<file path="src/rtl/bram_fifo_ctrl.sv">
// ---------------------------------------------------------------------------
// bram_fifo_ctrl
//
// Valid/ready FIFO controller wrapped around an external 1R/1W block RAM.
// The RAM has a 1-cycle registered read and no-change read mode: a cycle
// that writes loses its read. The controller owns the read/write pointers,
// gives the single RAM cycle to either a read or a write (read wins), and
// keeps a 2-entry output buffer so the consumer sees a registered stream.
//
// Read path:
//   issue   : rd_issue drives mem_rd_addr, bumps rd_ptr
//   flight  : inflight marks that mem_rd_data is valid this cycle
//   buffer  : mem_rd_data lands in ob[ob_cnt] (after any same-cycle pop)
//
// Ports:
//   clk, rst       clock, synchronous active-high reset
//   in_valid       producer has data
//   in_ready       controller accepts in_data this cycle
//   in_data        write payload
//   out_valid      out_data valid (registered)
//   out_ready      consumer accepts out_data
//   out_data       head-of-FIFO payload (registered, ob[0])
//   count          entries held: RAM + in-flight read + output buffer
//   mem_wr_en      RAM byte-column write enables, all driven together
//   mem_wr_addr    RAM write address
//   mem_wr_data    RAM write data (= in_data)
//   mem_rd_addr    RAM read address
//   mem_rd_data    RAM read data, valid the cycle after a read issue
// ---------------------------------------------------------------------------
module bram_fifo_ctrl #(
    parameter int ADDR_WIDTH = 4,
    parameter int DATA_WIDTH = 32,
    parameter int NUM_COL    = DATA_WIDTH / 8
) (
    input  logic                    clk,
    input  logic                    rst,
    input  logic                    in_valid,
    output logic                    in_ready,
    input  logic [DATA_WIDTH-1:0]   in_data,
    output logic                    out_valid,
    input  logic                    out_ready,
    output logic [DATA_WIDTH-1:0]   out_data,
    output logic [ADDR_WIDTH+1:0]   count,
    output logic [NUM_COL-1:0]      mem_wr_en,
    output logic [ADDR_WIDTH-1:0]   mem_wr_addr,
    output logic [DATA_WIDTH-1:0]   mem_wr_data,
    output logic [ADDR_WIDTH-1:0]   mem_rd_addr,
    input  logic [DATA_WIDTH-1:0]   mem_rd_data
);

    // RAM occupancy value meaning "every RAM entry is in use".
    localparam logic [ADDR_WIDTH:0] RAM_FULL = {1'b1, {ADDR_WIDTH{1'b0}}};

    // Pointers carry one extra bit so full and empty are distinguishable.
    logic [ADDR_WIDTH:0]    wr_ptr;
    logic [ADDR_WIDTH:0]    rd_ptr;
    logic [ADDR_WIDTH:0]    ram_cnt;

    logic                   inflight;
    logic [DATA_WIDTH-1:0]  ob0;
    logic [DATA_WIDTH-1:0]  ob1;
    logic [1:0]             ob_cnt;

    logic                   rd_issue;
    logic                   wr_fire;
    logic                   pop;

    logic [1:0]             cnt_after_pop;
    logic [1:0]             ob_cnt_n;
    logic [DATA_WIDTH-1:0]  ob0_n;
    logic [DATA_WIDTH-1:0]  ob1_n;

    assign ram_cnt = wr_ptr - rd_ptr;

    // A read is issued only when the buffer is guaranteed a free slot for
    // the returning word, counting a read that is already in flight.
    assign rd_issue = !rst && (ram_cnt != '0) &&
                      (({1'b0, ob_cnt} + {2'b00, inflight}) < 3'd2);

    // The write slot is handed out only when no read claims the RAM, so a
    // no-change-mode read is never discarded.
    assign in_ready = !rst && !rd_issue && (ram_cnt != RAM_FULL);
    assign wr_fire  = in_valid && in_ready;
    assign pop      = out_valid && out_ready;

    assign mem_wr_en   = {NUM_COL{wr_fire}};
    assign mem_wr_addr = rst ? '0 : wr_ptr[ADDR_WIDTH-1:0];
    assign mem_wr_data = in_data;
    assign mem_rd_addr = rst ? '0 : rd_ptr[ADDR_WIDTH-1:0];

    assign out_data = ob0;
    assign count    = {1'b0, ram_cnt}
                    + {{(ADDR_WIDTH+1){1'b0}}, inflight}
                    + {{ADDR_WIDTH{1'b0}}, ob_cnt};

    // ---- buffer stage: pop first, then place the returning word ----------
    always_comb begin
        ob0_n         = ob0;
        ob1_n         = ob1;
        cnt_after_pop = ob_cnt - {1'b0, pop};
        if (pop) begin
            ob0_n = ob1;
        end
        // The returning word goes into the first free slot left after the
        // pop, so a same-cycle pop and capture keep FIFO order.
        if (inflight) begin
            if (cnt_after_pop == 2'd0) begin
                ob0_n = mem_rd_data;
            end else begin
                ob1_n = mem_rd_data;
            end
        end
        ob_cnt_n = cnt_after_pop + {1'b0, inflight};
    end

    always_ff @(posedge clk) begin
        if (rst) begin
            wr_ptr    <= '0;
            rd_ptr    <= '0;
            inflight  <= 1'b0;
            ob_cnt    <= 2'd0;
            ob0       <= '0;
            ob1       <= '0;
            out_valid <= 1'b0;
        end else begin
            // ---- issue stage ---------------------------------------------
            if (rd_issue) begin
                rd_ptr <= rd_ptr + (ADDR_WIDTH+1)'(1);
            end
            if (wr_fire) begin
                wr_ptr <= wr_ptr + (ADDR_WIDTH+1)'(1);
            end
            // ---- flight stage --------------------------------------------
            inflight <= rd_issue;
            // ---- buffer stage --------------------------------------------
            ob0       <= ob0_n;
            ob1       <= ob1_n;
            ob_cnt    <= ob_cnt_n;
            out_valid <= (ob_cnt_n != 2'd0);
        end
    end

endmodule
</file>
<file path="config.mk">
export PLATFORM = ihp-sg13g2
export DESIGN_NAME = bram_fifo_ctrl
export DESIGN_NICKNAME = d
export VERILOG_FILES = /design/src/rtl/bram_fifo_ctrl.sv
export SDC_FILE = /design/constraint.sdc
export NUM_CORES = 1
export LEC_CHECK = 0
export BUFFER_PORTS_ARGS = -buffer_cell sg13g2_buf_4
export CAP_MARGIN = 20
export CORE_ASPECT_RATIO = 2
export CORE_UTILIZATION = 25
export CTS_CLUSTER_DIAMETER = 40
export DETAILED_ROUTE_END_ITERATION = 8
export HOLD_SLACK_MARGIN = 0.02
export PLACE_DENSITY = 0.54
export SLEW_MARGIN = 20
export SYNTH_ARGS = -nofsm -noshare
export SYNTH_HDL_FRONTEND = slang
export SYNTH_SLANG_ARGS = --single-unit
export TNS_END_PERCENT = 10
</file>
<file path="constraint.sdc">
create_clock -name clk -period 1.6 [get_ports clk]
set_clock_uncertainty 0.05 [all_clocks]
set_input_delay 0.16 -clock clk [delete_from_list [all_inputs] [get_ports clk]]
set_output_delay 0.16 -clock clk [all_outputs]
set_load 0.1 [all_outputs]
</file>
==> impl_metrics.yaml, run 1 <==
timing:
  fmax_ghz: 0.5307
  whs_ps: 136.6
  fin_crit_ps: 1884
  tightestPinTransition_ps: 344.4
  fin_tns_setup_ps: -1756
  fin_ws_ps: -284.3
  hold_viol_final: 0
  rsz0062_at_grt: "yes"
  setup_viol: 9
  drv_fanout: 1
  finalMaxSlewViolations: 0
  relSlewSlack: 0.8626
  fin_crit_sh: 1.178
power_and_ir_drop:
  seqPwrFrac: 0.343
  p_per_area_nw_per_um2: 881.2
  combPwrFrac: 0.441
  p_sw_frac: 0.3637
  vdd.ir_drop.worst_mv: 22.15
  p_leak_nw: 1336
  p_int_mw: 6.389
  power.switching_mw: 3.652
  power.share.clock: 0.216
status:
  violations: "max-fanout violations, negative setup slack"
  status: "complete, but fails checks"
synthesis:
  yosys.area_share.simple: 0.2446
  synth_compound_area_frac: 0.07036
  synth_comb_area_leader: "simple AND/OR/NAND/NOR gates"
  ys_ff_latch: 78
  synthTopCellsByArea: "dfrbpq_1, nor2_1, mux2_1"
  synth_cell_types: 33
  avgSynthCellArea_um2: 15.40
  yosys_warnings: 1
  synth-xor-area-share: 0.04137
  syn_area_um2: 8070
  synth_top_area_share: 0.4735
  yosys.area.top_type: "dfrbpq_1"
  ys_seq_area_frac: 0.4735
  syn_inst: 524
  synthMuxAreaShare: 0.07644
setup_path:
  endpoint_kind: "output pin"
  critPathLaunchType: "flip-flop"
  reg2reg_depth: 11
  regToRegEndpoint: "wr_ptr[4]"
  r2r_slack_ps: 120
  required_ps: 1390
  critPathKind: "reg -> out"
  r2r-start: "rd_ptr[1]"
  worstPathArrival_ps: 1670
  crit_fanout: 4
routing:
  dr.first_iter.drc_count: 168
  dr_total_vias: 3823
  vias_per_cell: 5.125
  ant_nets: 0
  wirelength_um: 17910
  wire_per_inst_um: 24.00
  drtPass1Iterations: 4
  drc: 0
grt:
  grt_pass1_wl_um: 28030
  antenna_found_initial: 0
  metal3_usage: 0.07490
  grt_pass1_vias: 4083
  grt.metal4_usage: 0.0009373
  busiest_layer: "Metal2"
  grt.overflow.total: 0
  grtUsagemetal2: 0.1479
  grt_use_total: 0.05407
  grt_max_degree: 17
clock_network:
  clockBufferDepth: 2
  h-tree-depth: 4
  insertion_delay_ps: 300
  clk_pin_slew_ps: 30
  clock_sinks: 78
  cts-root-buf: "buf_8"
  cts_tree: "built"
  numCtsBuffers: 17
layout:
  final_common_cell: "nor2_1"
  drive_gt1_frac: 0.1877
  area_growth_pct: 41.21
  fill_cells: 2059
  diodes: 0
  mostFrequentLayoutCells: "nor2_1, buf_4, tiehi"
  nets: 814
run:
  cap_violations: 0
floorplan:
  fp.dieH_um: 289.1
  n_tap_cell: 0
  start_util: 0.2553
  num_rows: 66
  coreArea_um2: 31610
  ios: 152
  die_w_um: 162.0
  die_area_um2: 46850
hold_path:
  hp-start: "in_valid"
  whs_path_depth: 5
  hp-class: "in -> reg"
  min_to: "wr_ptr[2]"
placed_design:
  dp_slack_ps: -35.25
  finalWeightedCongestion: 0.4854
  port_buffers: 87
  dp_hpwl_um: 13880
[flip-flops by register name, summed over array words and instances (netlist names)]
signal and cells:
out_valid 1, out_data 32, ob1 32, ob_cnt 2, wr_ptr 5, rd_ptr 5
inflight 1
[synth_stat cells]
cell      number
nand3_1        8
or2_1          3
mux2_1        34
nand2_1       72
nor3_1        36
nor2b_1       10
buf_8          6
a22oi_1        1
a21oi_2        1
a21o_1         4
a221oi_1       2
a21oi_1       45
xnor2_1       18
buf_4          4
nand2b_1       7
and3_1         2
nor4_2         2
or4_1          1
o21ai_1        6
inv_1          7
buf_1         68
buf_2          2
nand4_1        4
or2_2          1
and4_1         1
or3_1          1
nor2_1        87
dfrbpq_1      78
nor3_2         1
nand3b_1       1
and2_1         5
tiehi          1
xor2_1         5
[how the worst max path moves through the flow]
stage	startpoint	to	slack, ps
floorplan	wr_ptr[1]	count[4]	-400
global placement	rd_ptr[1]	count[4]	-20
detailed placement	rd_ptr[1]	mem_wr_en[2]	-40
CTS	wr_ptr[1]	count[3]	-280
global route	wr_ptr[1]	count[3]	-410
finish	rd_ptr[1]	count[4]	-280
[cells by family (layout without fill, tap and decap cells)]
kind of cell	count (synthesis)	after routing
other	1	78
AO/OA/AOI/OAI	59	59
flip-flops	78	78
XOR/XNOR	23	23
buffers and inverters	87	232
AND/OR/NAND/NOR	242	242
multiplexers	34	34
[worst max-delay path, stage by stage, from the launching register on]
cell and delay (ps):
dfrbpq_1 180, xnor2_1 130, buf_1 90, nor2b_2 80, nor4_2 150, or4_1 180
a22oi_1 110, nor4_2 170, xnor2_1 150, buf_8 140
[per-layer routing]
metal | up-vias | routed length (µm)
Metal4 | 0 | 393
Metal3 | 49 | 6931
Metal1 | 2118 | -
Metal5 | - | 0
Metal2 | 1656 | 10580
[area by class of cell]
| class | instances | area, µm² | share of cell area |
|---|---|---|---|
| clock buffers | 17 | 749.3 | 0.06575 |
| clock inverters | 2 | 10.89 | 0.0009553 |
| inverters | 7 | 38.10 | 0.003343 |
| multi-input cells | 358 | 3545 | 0.3111 |
| flip-flops and latches | 78 | 3823 | 0.3355 |
| tie cells | 78 | 566.1 | 0.04967 |
| repair buffers | 206 | 2664 | 0.2337 |
[power groups by stage]
| stage | Clock, mW | Sequential (mW) | Combinational [mW] |
|---|---|---|---|
| final | 2.17 | 3.44 | 4.43 |
| after global routing | 2.31 | 3.49 | 4.75 |
| after CTS | 2.23 | 3.45 | 4.46 |
| after detailed placement | 0 | 3.47 | 4.17 |
| after global placement | 0 | 3.47 | 4.17 |
| after floorplan | 0 | 4.35 | 2.24 |
[repair_timing]
item	4_1_cts	5_1_grt
setup buffers	4	2
hold endpoints to repair	66	0
gates resized for setup	21	4
pin swaps	11	5
endpoints found under the setup margin	10	13
hold buffers	33	0
[metrics by stage]
step                cell area (µm²)  power (mW)  std cells  utilization
CTS                           11370       10.14        744       0.3595
global placement               9903       7.633        688       0.3132
detailed placement             9903       7.645        688       0.3132
global route                  11400       10.54        746       0.3605
floorplan                      8642       6.597        601            -
finish                        11400       10.04        746       0.3605
Power figures use the tool's default switching activity.
==> inputs of run 2 (changes only) <==
--- a/config.mk
+++ b/config.mk
@@ -12,7 +12,6 @@
 export CTS_CLUSTER_DIAMETER = 40
 export DETAILED_ROUTE_END_ITERATION = 8
 export HOLD_SLACK_MARGIN = 0.02
-export PLACE_DENSITY = 0.54
 export SLEW_MARGIN = 20
 export SYNTH_ARGS = -nofsm -noshare
 export SYNTH_HDL_FRONTEND = slang
==> run 2 against run 1 <==
Compared with the run above: the flow still finishes with violations (max-fanout violations, negative setup slack); clock power about the same; first-iteration DRC count up 17%; clock-buffer cell count stayed put; final area decreased by 0.81%; hold slack lost 34 ps; die area unchanged; sequential share of layout area is 0.34 points higher; via count grew 1.7%; sequential power about the same; core utilization decreased by 0.29 points; maximum frequency down 2.2%; critical endpoint unchanged; highest routed layer unchanged.
==> impl_metrics.yaml, run 2 (synthesized netlist as in run 1, its figures left out) <==
grt:
  grt_pass1_vias: 3970
  grt_max_degree: 17
  antenna_found_initial: 0
  grt.overflow.total: 0
  grt_pass1_wl_um: 27460
  grt_use_total: 0.05324
power_and_ir_drop:
  p_per_area_nw_per_um2: 883.3
  vdd.ir_drop.worst_mv: 8.518
  p_int_mw: 6.339
  power.share.clock: 0.217
  p_leak_nw: 1340
  seqPwrFrac: 0.346
  combPwrFrac: 0.437
  finalPower_mw: 9.985
  p_sw_frac: 0.3650
  power.switching_mw: 3.644
layout:
  diodes: 0
  final_common_cell: "nor2_1"
  final_cell_area_um2: 11300
  area_growth_pct: 40.06
  drive_gt1_frac: 0.1905
  nets: 808
  mostFrequentLayoutCells: "nor2_1, tiehi, buf_4"
setup_path:
  crit_fanout: 6
  crit_path_max_incr_delay_ps: 240
  crit_path_cell_trace: "xnor2_1, nor2b_2, nor4_2, or4_1, and3_1, nor4_2, xnor2_1, buf_8"
  critPathKind: "reg -> out"
  cp_num_buf_inv: 1
  worstPathArrival_ps: 1720
  cp_top_family: "simple AND/OR/NAND/NOR gates"
  crit_path_top_delay_cell: "or4_1"
  critPathLaunchType: "flip-flop"
  endpoint_kind: "output pin"
  required_ps: 1390
routing:
  dr_total_vias: 3889
  wire_per_inst_um: 23.78
  vias_per_cell: 5.255
  drtPass1Iterations: 4
  ant_nets: 0
  drc: 0
  dr.first_iter.drc_count: 197
  wirelength_um: 17590
clock_network:
  clock_sinks: 78
  numCtsBuffers: 17
  h-tree-depth: 4
  clk_pin_slew_ps: 30
  insertion_delay_ps: 310
  clockBufferDepth: 2
  cts_tree: "built"
  cts-root-buf: "buf_8"
hold_path:
  hp-class: "in -> reg"
placed_design:
  port_buffers: 87
  place_area_um2: 9742
  dp_slack_ps: -30.78
  dp_hpwl_um: 13740
  finalWeightedCongestion: 0.5180
floorplan:
  fp.dieH_um: 289.1
  coreArea_um2: 31610
  die_area_um2: 46850
  die_w_um: 162.0
  n_tap_cell: 0
  ios: 152
  start_util: 0.2553
  num_rows: 66
status:
  violations: "max-fanout violations, negative setup slack"
  status: "complete, but fails checks"
timing:
  fin_tns_setup_ps: -2050
  drv_fanout: 1
  fin_ws_ps: -326.8
  hold_viol_final: 0
  fin_crit_sh: 1.204
  setup_viol: 10
  fin_crit_ps: 1927
  relSlewSlack: 0.8994
  tightestPinTransition_ps: 252.3
  fmax_ghz: 0.5190
  finalMaxSlewViolations: 0
  rsz0062_at_grt: "yes"
run:
  cap_violations: 0
==> run 2: cell type report <==
| cell class | count | area (µm²) |
|---|---|---|
| inverters | 7 | 39.92 |
| tie cells | 78 | 566.1 |
| fillers | 2068 | 20310 |
| clock inverters | 2 | 10.89 |
| multi-input cells | 358 | 3551 |
| clock buffers | 17 | 749.3 |
| flip-flops and latches | 78 | 3830 |
| repair buffers | 200 | 2556 |
==> run 2: power by group through the flow <==
stage                     clock network, mW  logic, mW  registers, mW
after global placement                    0       3.97           3.48
after global routing                   2.33       4.63           3.50
after detailed placement                  0       3.99           3.48
after floorplan                           0       2.24           4.35
after CTS                              2.22       4.29           3.46
final                                  2.17       4.36           3.46
==> run 2: worst reg2reg max path: cells and delay by family, from the launching register on <==
kind | cells | stage delay, ps
flip-flops | 1 | 190
AO/OA/AOI/OAI | 3 | 230
XOR/XNOR | 1 | 200
buffers and inverters | 4 | 450
AND/OR/NAND/NOR | 3 | 330
==> run 2: worst paths after layout <==
path	startpoint	to	slack, ps	cells past startpoint
max	rd_ptr[1]	count[4]	-330	8
min	rst	ob1[5]	100	3
max reg2reg	rd_ptr[1]	wr_ptr[4]	20	11
min reg2reg	ob1[19]	ob1[19]	250	2
==> run 2: what timing repair did <==
action                     in CTS  in global routing
hold endpoints to repair       64                  1
setup endpoints to repair      10                 19
pin swaps                      15                  7
setup buffers                   6                  1
hold buffers                   32                  1
gates resized for setup        20                 19
==> run 2: per-layer routing <==
metal	track usage	routed length (µm)
Metal5	0	0
Metal4	0.002343	652
Metal3	0.07386	7047
Metal2	0.1441	9893
==> run 2: per-stage QoR <==
stage                     std cells  utilization  hold slack (ps)
after detailed placement        681       0.3081            240.7
after floorplan                 601            -            215.8
after global routing            740       0.3576            103.6
after CTS                       738       0.3541            67.51
final                           740       0.3576            102.8
after global placement          681       0.3081            234.9
==> inputs of run 3 (changes only) <==
--- a/config.mk
+++ b/config.mk
@@ -5,13 +5,16 @@
 export SDC_FILE = /design/constraint.sdc
 export NUM_CORES = 1
 export LEC_CHECK = 0
-export BUFFER_PORTS_ARGS = -buffer_cell sg13g2_buf_4
+export BUFFER_PORTS_ARGS = -buffer_cell sg13g2_buf_2
 export CAP_MARGIN = 20
+export CELL_PAD_IN_SITES_DETAIL_PLACEMENT = 1
+export CELL_PAD_IN_SITES_GLOBAL_PLACEMENT = 2
 export CORE_ASPECT_RATIO = 2
 export CORE_UTILIZATION = 25
 export CTS_CLUSTER_DIAMETER = 40
 export DETAILED_ROUTE_END_ITERATION = 8
 export HOLD_SLACK_MARGIN = 0.02
+export PLACE_DENSITY_LB_ADDON = 0.1
 export SLEW_MARGIN = 20
 export SYNTH_ARGS = -nofsm -noshare
 export SYNTH_HDL_FRONTEND = slang
==> run 3 against run 2 <==
Compared with the run above: the run still ends with max-fanout violations, negative setup slack unresolved; first-iteration DRC count is 38% lower; sequential share of layout area is 0.50 points higher; final area is 1.7% lower; hold slack worse by 13 ps; core utilization is 0.59 points lower; power is 0.71% higher; die area stayed put; maximum frequency is 3.6% lower; register-to-register slack hardly changed; via count is 1.3% higher; clock power hardly changed; largest power group unchanged.
==> impl_metrics.yaml, run 3 (synthesized netlist as in run 1, its figures left out) <==
status:
  status: "complete, but fails checks"
  violations: "max-fanout violations, negative setup slack"
routing:
  metal2Wirelength_um: 11620
  ant_nets: 0
  dr_total_vias: 3940
  dr.first_iter.drc_count: 123
  wire_per_inst_um: 26.47
  metal3_length_um: 7973
  drtPass1Iterations: 4
  route.metal4.wl_um: 187
  vias_per_cell: 5.274
  drc: 0
  wirelength_um: 19780
timing:
  rsz0062_at_grt: "yes"
  tightestPinTransition_ps: 290.4
  fin_ws_ps: -399.1
  relSlewSlack: 0.8842
  setup_viol: 9
  fin_crit_sh: 1.249
  fmax_ghz: 0.5002
  drv_fanout: 1
  finalMaxSlewViolations: 0
  fin_crit_ps: 1999
  hold_viol_final: 0
setup_path:
  required_ps: 1390
  endpoint_kind: "output pin"
  worstPathArrival_ps: 1790
  crit_path_max_incr_delay_ps: 280
  critPathKind: "reg -> out"
  crit_fanout: 4
  cp_top_family: "simple AND/OR/NAND/NOR gates"
  crit_path_top_delay_cell: "or4_1"
  crit_path_cell_trace: "xnor2_1, buf_1, o21ai_1, a21oi_1, or4_1, and3_1, nor4_2, xnor2_1, buf_16"
  cp_num_buf_inv: 2
  critical_path.most_common_cell: "xnor2_1"
  critPathLaunchType: "flip-flop"
clock_network:
  numCtsBuffers: 17
  h-tree-depth: 4
  insertion_delay_ps: 300
  cts_tree: "built"
  clk_pin_slew_ps: 30
  clockBufferDepth: 2
  cts-root-buf: "buf_8"
  clock_sinks: 78
hold_path:
  hp-class: "in -> reg"
floorplan:
  start_util: 0.2553
  fp.dieH_um: 289.1
  num_rows: 66
  coreArea_um2: 31610
  die_w_um: 162.0
  n_tap_cell: 0
  die_area_um2: 46850
  ios: 152
layout:
  nets: 815
  diodes: 0
  area_growth_pct: 37.75
  mostFrequentLayoutCells: "buf_2, nor2_1, tiehi"
  finalNonFillerCells: 747
  final_common_cell: "buf_2"
  drive_gt1_frac: 0.1861
  final_cell_area_um2: 11120
power_and_ir_drop:
  vdd.ir_drop.worst_mv: 9.641
  p_leak_nw: 1293
  p_per_area_nw_per_um2: 904.5
placed_design:
  finalWeightedCongestion: 0.4709
  port_buffers: 87
  dp_hpwl_um: 15520
  place_area_um2: 9707
  dp_cells: 689
grt:
  grt.overflow.total: 0
  grt_max_degree: 17
  antenna_found_initial: 0
  grt_pass1_vias: 4337
  grt_use_total: 0.05903
  grt_pass1_wl_um: 30720
run:
  cap_violations: 0
-- run 3: changes by cell type in the layout (fill, tap and decap cells not counted), moves of 4 or more --
cell,change
buf_16,+8
buf_2,+77
buf_4,-73
buf_8,-7
dfrbpq_1,+4
dfrbpq_2,-4
-- run 3: layout make-up --
cell class / instances / area, µm²
fill: 2280 / 20500
sequential: 78 / 3823
multi-input combinational: 358 / 3529
timing repair buffer: 207 / 2399
clock buffer: 17 / 749.3
tie: 78 / 566.1
inverter: 7 / 39.92
clock inverter: 2 / 10.89
-- run 3: repair_timing --
item / in CTS / in global routing
endpoints found under the setup margin: 13 / 19
gates resized for setup: 11 / 7
hold endpoints to repair: 64 / 0
setup buffers: 6 / 1
hold buffers: 32 / 0
pin swaps: 8 / 8
cloned: 0 / 0
-- run 3: report_power, final --
| part | internal (mW) | total (mW) | switching [mW] |
|---|---|---|---|
| combinational | 1.58 | 4.43 | 2.85 |
| clock | 1.50 | 2.18 | 0.681 |
| sequential | 3.27 | 3.44 | 0.172 |
| total | 6.35 | 10.1 | 3.70 |
-- run 3: final timing paths --
| path | end | depth (start not counted) | slack [ps] | start |
|---|---|---|---|---|
| setup / recovery | count[4] | 9 | -400 | rd_ptr[1] |
| hold / removal | wr_ptr[0] | 5 | 90 | in_valid |
| setup reg to reg | rd_ptr[0] | 11 | 20 | rd_ptr[1] |
| hold reg to reg | ob1[30] | 2 | 250 | ob1[30] |
-- run 3: worst min-delay path, cell delays in order --
cell and delay [ps]:
buf_2 70, inv_1 40, a21oi_2 40, xnor2_1 70, nor2_1 30
-- run 3: stage by stage --
step | util | hold slack (ps) | worst slack [ps] | total power, mW | TNS (ps)
5_1_grt | 0.3516 | 72.35 | -510.1 | 10.56 | -4899
3_5_place_dp | 0.3070 | 241.6 | -102.6 | 7.729 | -388.8
3_3_place_gp | 0.3070 | 236.9 | -47.08 | 7.689 | -177.6
2_1_floorplan | - | 215.8 | -398.2 | 6.597 | -1167
6_report | 0.3516 | 89.60 | -399.1 | 10.06 | -2730
4_1_cts | 0.3508 | 67.97 | -389.2 | 10.16 | -2746
-- run 3: per-layer routing --
| metal | share of wire | vias to the layer above | GRT usage |
|---|---|---|---|
| Metal4 | 0.0095 | 0 | 0.001593 |
| Metal2 | 0.59 | 1781 | 0.1571 |
| Metal3 | 0.40 | 36 | 0.08483 |
| Metal5 | 0 | - | 0 |
| Metal1 | - | 2123 | - |
